--- src/rtl/multi_cycle_cpu_if.sv ---
// multi_cycle_cpu_if: unified memory port with req/ready handshake
interface multi_cycle_cpu_if #(
    parameter int ADDR_W = 32
);
    logic              req;
    logic              we;
    logic [ADDR_W-1:0] addr;
    logic [31:0]       wdata;
    logic [31:0]       rdata;
    logic              ready;

    modport master (output req, we, addr, wdata, input rdata, ready);
    modport slave  (input req, we, addr, wdata, output rdata, ready);
endinterface

--- src/rtl/multi_cycle_cpu.sv ---
// multi_cycle_cpu: FSM-sequenced MIPS subset core on one shared memory port (MCPU_BNE_EN adds bne)
module multi_cycle_cpu #(
    parameter int                ADDR_W   = 32,
    parameter logic [ADDR_W-1:0] RESET_PC = '0
) (
    input  logic                     clk,
    input  logic                     rst,
    multi_cycle_cpu_if.master        bus,
    output logic [ADDR_W-1:0]        pc,
    output logic [31:0]              inst,
    output logic [2:0]               state,
    output logic                     halted,
    output logic                     illegal
);
    typedef enum logic [2:0] {FETCH, DECODE, EXEC, MEM, WB, HALT} state_t;

    localparam logic [5:0] OP_R = 6'h00, OP_J = 6'h02, OP_BEQ = 6'h04, OP_BNE = 6'h05;
    localparam logic [5:0] OP_ADDI = 6'h08, OP_LW = 6'h23, OP_SW = 6'h2B;
    localparam logic [5:0] FN_ADD = 6'h20, FN_SUB = 6'h22, FN_AND = 6'h24, FN_OR = 6'h25, FN_SLT = 6'h2A;

    state_t      st;
    logic [31:0] rf [32];
    logic [31:0] a, b, alu_out, mdr;

    logic [5:0]        op, fn;
    logic [4:0]        rs, rt, rd, wd;
    logic [31:0]       imm, pc_ext, jt, br_t, alu_res, wv;
    logic              is_r, r_ok, is_bne, legal, take;
    logic [ADDR_W-1:0] pc4, br_pc;

    assign state  = st;
    assign op     = inst[31:26];
    assign fn     = inst[5:0];
    assign rs     = inst[25:21];
    assign rt     = inst[20:16];
    assign rd     = inst[15:11];
    assign imm    = {{16{inst[15]}}, inst[15:0]};
    assign is_r   = op == OP_R;
    assign r_ok   = fn == FN_ADD || fn == FN_SUB || fn == FN_AND || fn == FN_OR || fn == FN_SLT;
`ifdef MCPU_BNE_EN
    assign is_bne = op == OP_BNE;
`else
    assign is_bne = 1'b0;
`endif
    assign legal  = (is_r && r_ok) || op == OP_LW || op == OP_SW || op == OP_ADDI
                    || op == OP_BEQ || op == OP_J || is_bne;
    assign pc4    = pc + ADDR_W'(4);
    assign pc_ext = 32'(pc);
    assign jt     = (pc_ext & 32'hF000_0000) | {4'b0, inst[25:0], 2'b00};
    assign br_t   = pc_ext + (imm << 2);
    assign take   = is_bne ? a != b : a == b;
    assign br_pc  = take ? ADDR_W'(alu_out) : pc;
    assign alu_res = !is_r         ? a + imm :
                     fn == FN_SUB  ? a - b :
                     fn == FN_AND  ? a & b :
                     fn == FN_OR   ? a | b :
                     fn == FN_SLT  ? {31'b0, $signed(a) < $signed(b)} : a + b;
    assign wd     = is_r ? rd : rt;
    assign wv     = op == OP_LW ? mdr : alu_out;

    // Control FSM, datapath registers and registered memory-port outputs
    always_ff @(posedge clk) begin
        if (rst) begin
            st        <= FETCH;
            pc        <= RESET_PC;
            inst      <= '0;
            a         <= '0;
            b         <= '0;
            alu_out   <= '0;
            mdr       <= '0;
            bus.req   <= 1'b0;
            bus.we    <= 1'b0;
            bus.addr  <= RESET_PC;
            bus.wdata <= '0;
            halted    <= 1'b0;
            illegal   <= 1'b0;
            for (int i = 0; i < 32; i++) rf[i] <= '0;
        end else begin
            case (st)
                FETCH: begin
                    if (!bus.req) begin
                        bus.req  <= 1'b1;
                        bus.addr <= pc;
                    end else if (bus.ready) begin
                        inst    <= bus.rdata;
                        pc      <= pc4;
                        bus.req <= 1'b0;
                        st      <= DECODE;
                    end
                end
                DECODE: begin
                    a       <= rf[rs];
                    b       <= rf[rt];
                    alu_out <= br_t;
                    if (!legal) begin
                        st      <= HALT;
                        halted  <= 1'b1;
                        illegal <= 1'b1;
                    end else if (op == OP_J) begin
                        pc       <= ADDR_W'(jt);
                        bus.req  <= 1'b1;
                        bus.addr <= ADDR_W'(jt);
                        st       <= FETCH;
                    end else begin
                        st <= EXEC;
                    end
                end
                EXEC: begin
                    if (op == OP_BEQ || is_bne) begin
                        pc       <= br_pc;
                        bus.req  <= 1'b1;
                        bus.addr <= br_pc;
                        st       <= FETCH;
                    end else begin
                        alu_out <= alu_res;
                        if (op == OP_LW || op == OP_SW) begin
                            bus.req   <= 1'b1;
                            bus.we    <= op == OP_SW;
                            bus.addr  <= ADDR_W'({alu_res[31:2], 2'b00});
                            bus.wdata <= b;
                            st        <= MEM;
                        end else begin
                            st <= WB;
                        end
                    end
                end
                MEM: begin
                    if (bus.ready) begin
                        mdr    <= bus.rdata;
                        bus.we <= 1'b0;
                        if (op == OP_SW) begin
                            bus.addr <= pc;
                            st       <= FETCH;
                        end else begin
                            bus.req <= 1'b0;
                            st      <= WB;
                        end
                    end
                end
                WB: begin
                    if (wd != 5'd0) rf[wd] <= wv;
                    bus.req  <= 1'b1;
                    bus.addr <= pc;
                    st       <= FETCH;
                end
                default: ;
            endcase
        end
    end
endmodule

--- src/flat_wrapper.sv ---
// flat-port wrapper written by rule: the top's interface ports become plain ports
module multi_cycle_cpu_flat 
#(
    parameter int                ADDR_W   = 32,
    parameter logic [ADDR_W-1:0] RESET_PC = '0
)
  (clk, rst, pc, inst, state, halted, illegal, bus_req, bus_we, bus_addr, bus_wdata, bus_rdata, bus_ready);
  multi_cycle_cpu_if #(.ADDR_W(ADDR_W)) bus_i ();
  input  logic clk;
  input  logic rst;
  output logic [ADDR_W-1:0] pc;
  output logic [31:0] inst;
  output logic [2:0] state;
  output logic halted;
  output logic illegal;
  output wire logic [$bits(bus_i.req)-1:0] bus_req;
  output wire logic [$bits(bus_i.we)-1:0] bus_we;
  output wire logic [$bits(bus_i.addr)-1:0] bus_addr;
  output wire logic [$bits(bus_i.wdata)-1:0] bus_wdata;
  input wire logic [$bits(bus_i.rdata)-1:0] bus_rdata;
  input wire logic [$bits(bus_i.ready)-1:0] bus_ready;
  assign bus_req = bus_i.req;
  assign bus_we = bus_i.we;
  assign bus_addr = bus_i.addr;
  assign bus_wdata = bus_i.wdata;
  assign bus_i.rdata = bus_rdata;
  assign bus_i.ready = bus_ready;
  multi_cycle_cpu #(.ADDR_W(ADDR_W), .RESET_PC(RESET_PC)) u_core (.clk(clk), .rst(rst), .bus(bus_i), .pc(pc), .inst(inst), .state(state), .halted(halted), .illegal(illegal));
endmodule
--- config.mk ---
export PLATFORM = ihp-sg13g2
export DESIGN_NAME = multi_cycle_cpu_flat
export DESIGN_NICKNAME = d
export VERILOG_FILES = /design/src/rtl/multi_cycle_cpu_if.sv /design/src/rtl/multi_cycle_cpu.sv /design/src/flat_wrapper.sv
export SDC_FILE = /design/constraint.sdc
export NUM_CORES = 2
export LEC_CHECK = 0
export BUFFER_PORTS_ARGS = -buffer_cell sg13g2_buf_2
export CAP_MARGIN = 15
export CORE_UTILIZATION = 35
export DETAILED_ROUTE_END_ITERATION = 10
export GPL_TIMING_DRIVEN = 0
export PLACE_DENSITY = 0.49
export SLEW_MARGIN = 20
export SYNTH_ARGS = -nofsm -noshare
export SYNTH_HDL_FRONTEND = slang
export SYNTH_SLANG_ARGS = --single-unit
export TNS_END_PERCENT = 10
--- constraint.sdc ---
create_clock -name clk -period 5.8 [get_ports clk]
set_clock_uncertainty 0.2 [all_clocks]
set_input_delay 1.16 -clock clk [delete_from_list [all_inputs] [get_ports clk]]
set_output_delay 1.16 -clock clk [all_outputs]
set_load 0.01 [all_outputs]
======== Word level (Yosys, flattened, before mapping) ========
Memories as Yosys holds them, arrays and structs flattened. A register that Yosys moved wholly into a read port is not among the register bits.
Cells that the tools add are included.
operators by class
  $lt $le $gt $ge ......................... 1
  reduce and logical (&&, ||, !) cells .... 29
  $add $sub $neg .......................... 5
  eq/ne operators ......................... 27
  mux-type cells .......................... 53
  bitwise gates (word level) .............. 5
operators by type and width
  operator                                               count
  two-way mux 32 bit                                     19
  one-hot mux 32 bit (5 select lines)                    1
  adder 32 bit                                           3
  one-hot mux 32 bit (3 select lines)                    1
  one-hot mux 32 bit (2 select lines)                    1
  == test 6 bit, second input constant                   7
  adder 32 x 3 -> 32 bit, second input constant          1
  AND 32 bit                                             1
  == test 32 bit                                         1
  < comparator 32 bit                                    1
  OR 32 x 28 -> 32 bit                                   1
  OR 32 bit                                              1
  OR reduction 32 bit                                    1
  subtractor 32 bit                                      1
  two-way mux 3 bit                                      7
  two-way mux 1 bit                                      18
  one-hot mux 3 bit (5 select lines)                     1
  inequality test 2 x 1 -> 1 bit, second input constant  6
  AND reduction 6 bit                                    2
  logical OR 1 bit                                       10
  two-way mux 5 bit                                      2
  inequality test 2 bit, second input constant           5
  nonzero test 5 bit                                     2
  AND reduction 4 bit                                    2
  other kinds (19)                                       25
word-level totals
  flip-flop bits (word level) ............. 198
  memory bits (writable) .................. 1024
  output and inout bits ................... 135
  memories kept ........................... 1
memories
  memory     words  width  rd ports  clocked after memory_dff  wr ports  line                   RTL
  u_core.rf  32     32     2         2                         32        multi_cycle_cpu.sv:22  logic [31:0] rf [32];

======== Longest topological paths before layout ========
  depth after elaboration ................. 13
  mapped depth ............................ 18

======== Worst setup path before layout ========
Ideal clock, no wire load.
  kind .................................... input-to-reg
  start ................................... input port bus_ready
  end ..................................... register u_core.pc[27]
  path buffers ............................ 6
  setup slack ............................. 3.231 ns
  cell stages on the path ................. 11
  required time ........................... 5.483 ns
  arrival ................................. 2.252 ns
  path through ............................ buf_1 > and2_1 > buf_1 > o21ai_1 > buf_1 > or3_1 > buf_1 > buf_2 > buf_2 > o21ai_1 > and2_1
between the ends
  cells in the longest elaborated chain, start to end .. 2
ends and longest elaborated chain
  item                             line                    RTL
  from (decl)                      flat_wrapper.sv:21      input wire logic [$bits(bus_i.ready)-1:0] bus_ready;
  inequality test 2 bit (no line)  n/a
  AND reduction 6 bit (no line)    n/a
  to (signal assigned)             multi_cycle_cpu.sv:86   pc <= pc4;
  to (signal assigned)             multi_cycle_cpu.sv:100  pc <= ADDR_W'(jt);
  to (signal assigned)             multi_cycle_cpu.sv:110  pc <= br_pc;
  to (decl)                        multi_cycle_cpu.sv:9    output logic [ADDR_W-1:0] pc,
No other way between the ends.
A chain may end at the register's enable or synchronous reset.

==> results.json <==
{
  "status": "finished with violations",
  "violations": "max-fanout violations",
  "synth_top_area_frac": 0.4406,
  "crit_path_frequent_cell": "buf_1",
  "power.leakage_nw": 15140,
  "netlist_instances": 7987,
  "cts_resized": 0,
  "port_buffers": 168,
  "period_minus_slack_ns": 4.920,
  "drv_slew": 0,
  "n_tap_cell": 0,
  "max_freq_ghz": 0.2033,
  "synth_cell_types": 39,
  "antenna_found_initial": 13,
  "rows": 166,
  "cp_max_fo": 8,
  "end_kind": "flop",
  "irDropWorstVdd_v": 0.01329,
  "cp.required_ns": 5.91,
  "h-tree-depth": 5,
  "slowest_stage": "buf_1",
  "postCtsSetupRepairBufs": 0,
  "finalNetCount": 10480,
  "drt_iter0_drc": 8936,
  "fillCellCount": 24350,
  "dp_hpwl_um": 518700,
  "synth-seq-area-share": 0.4406,
  "drv_fanout": 3,
  "insertion_delay_ns": 0.46,
  "clk_pin_slew_ns": 0.03,
  "cts.sinks": 1254,
  "crit_family": "buffers and inverters",
  "cts_tree": "done",
  "setup-violations-final": 0,
  "root_buffer": "buf_16",
  "grt_pass1_wl_um": 777400,
  "clk_path_buf_depth": 4,
  "max_stage_delay_ns": 0.62,
  "final_common_cell": "buf_1",
  "power_density_nw_per_um2": 171.7,
  "fin_cells": 10450,
  "syn_avg_cell_area_um2": 17.46,
  "cts_hold_buffers": 0,
  "grt_pass1_vias": 71270,
  "start_util": 0.3523,
  "fin_area_um2": 165600,
  "yosysTopAreaCell": "dfrbpq_1",
  "dieHeight_um": 666.2,
  "fin_crit_sh": 0.8482,
  "first_pass_iters": 5,
  "detail_route.wl_per_cell_um": 58.21,
  "hold_viol": 0,
  "area.growth.synth_to_final_pct": 18.75,
  "path_cells": "buf_1 -> buf_1 -> buf_1 -> buf_1 -> buf_1 -> buf_1 -> buf_1 -> a21oi_1 -> o21ai_1 -> nor2_1 -> nor3_1",
  "dieWidth_um": 666.2,
  "top_layer_used": "Metal5",
  "drive_gt1_frac": 0.07105,
  "worstHoldPathType": "flop to flop",
  "synth_area_um2": 139400,
  "ys.flop_type": "dfrbpq_1",
  "maxCapViolCount": 0,
  "critPathBufInv": 7,
  "final_cell_mix": "1643 x buf_1, 1301 x o21ai_1, 1254 x dfrbpq_1, 1254 x tiehi, 1091 x nand3_1",
  "die-area_um2": 443800,
  "fin_ws_ns": 0.8802,
  "wl_metal4_um": 75930,
  "slew_headroom": 0.6195,
  "place_area_um2": 156000,
  "startpoint_type": "flop",
  "gp_congestion": 0.5971,
  "crit_type": "flop to flop",
  "cts_made_buffers": 206,
  "core-area_um2": 395800,
  "dp.cells": 10230,
  "ys_warn_count": 1,
  "via_count": 78290,
  "rsz0062_at_grt": "no",
  "grt-ovfl-total": 0,
  "drc_errors": 0,
  "routed_wl_um": 608100,
  "grt_max_degree": 17,
  "synth_seq_cells": 1254,
  "synth.area.top_cells": "dfrbpq_1 44%, mux4_1 15%, o21ai_1 8.5%, nand3_1 7.1%, buf_1 4.3%",
  "routed_via_density": 7.493,
  "grtUsageTotal": 0.1698,
  "pre_cts_ws_ns": 0.8066,
  "worstPathArrival_ns": 5.03,
  "worst_slew_pin_slew_ns": 0.9541,
  "route.metal3.wl_um": 254700,
  "metal2_length_um": 271200,
  "final_antenna_net_count": 0,
  "ios": 170,
  "fin_tns_setup_ns": 0
}
## sequential cells by signal, indices dropped and copies added, names as in the netlist
signal and cells:
u_core.state 3, u_core.mdr 32, u_core.halted 1, u_core.bus.addr 32, u_core.rf 992, u_core.b 32, u_core.a 32, u_core.pc 32
u_core.alu_out 32, u_core.bus.req 1, u_core.inst 32, u_core.bus.we 1, u_core.bus.wdata 32
## per-stage QoR
step,total power [W],hold WS (ns),util
after global placement,0.01950,0.08505,0.3791
after floorplan,0.01665,0.07431,-
after CTS,0.02815,0.09806,0.4183
after detailed placement,0.02004,0.08987,0.3943
after global routing,0.02902,0.1109,0.4183
final,0.02842,0.09302,0.4183
## power by group
group / total (W) / switching [W] / internal, W
Clock: 0.00826 / 0.00300 / 0.00525
Sequential: 0.0122 / 0.000139 / 0.0121
Combinational: 0.00795 / 0.00507 / 0.00287
## synth_stat cells, types with 24 or more instances
cell type / n
nand3_1: 1091
mux2_1: 171
buf_1: 819
or2_1: 40
and2_1: 73
nand2_1: 536
mux4_1: 541
dfrbpq_1: 1254
xnor2_1: 96
nor3_1: 142
or3_1: 24
nand4_1: 30
o21ai_1: 1301
buf_2: 283
a221oi_1: 137
a22oi_1: 110
nor4_1: 39
inv_1: 128
buf_4: 50
a21o_1: 59
nor2b_1: 103
nand2b_1: 72
xor2_1: 50
a21oi_1: 459
nor2_1: 290
## final timing paths
path                              from                   end  slack (ns)  cells past startpoint
setup / recovery       u_core.inst[22]           u_core.a[7]        0.88                     11
hold / removal    u_core.bus.wdata[21]  u_core.bus.wdata[21]        0.09                      2
setup reg to reg       u_core.inst[22]           u_core.a[7]        0.88                     11
hold reg to reg   u_core.bus.wdata[21]  u_core.bus.wdata[21]        0.09                      2
## cells by family (layout without fill, tap and decap cells)
| group | after synthesis | count (layout) | synth area share |
|---|---|---|---|
| xor gates and xnor gates | 146 | 146 | 0.01520 |
| DFF | 1254 | 1254 | 0.4406 |
| other | 1 | 1259 | 0.00005206 |
| and+or+nand+nor | 2506 | 2506 | 0.1561 |
| muxes | 712 | 712 | 0.1701 |
| buffers and inverters | 1298 | 2501 | 0.07477 |
| AOI/OAI and AO/OA | 2070 | 2070 | 0.1431 |
## area by class of cell
| type | instances | area [µm²] | share of cell area |
|---|---|---|---|
| repair buffers | 993 | 7528 | 0.04547 |
| flip-flops and latches | 1254 | 61430 | 0.3711 |
| tie cells | 1254 | 9101 | 0.05497 |
| clock inverters | 1 | 7.258 | 0.00004384 |
| plain buffers | 1170 | 9727 | 0.05875 |
| clock buffers | 209 | 9480 | 0.05726 |
| diodes | 5 | 27.22 | 0.0001644 |
| inverters | 128 | 696.7 | 0.004208 |
| multi-input cells | 5434 | 67560 | 0.4081 |
## worst reg2reg max path, stage delays in order (launching register included)
cell	delay (ns)
dfrbpq_1	0.23
buf_1	0.45
buf_1	0.35
buf_1	0.55
buf_1	0.47
buf_1	0.48
buf_1	0.45
buf_1	0.62
a21oi_1	0.37
o21ai_1	0.41
nor2_1	0.11
nor3_1	0.10
## layer usage
metal,vias to the layer above,track usage
Metal1,34270,-
Metal2,38220,0.3900
Metal3,5478,0.2578
Metal4,320,0.04187
Metal5,-,0.004092
(Power assumes the default switching activity.)
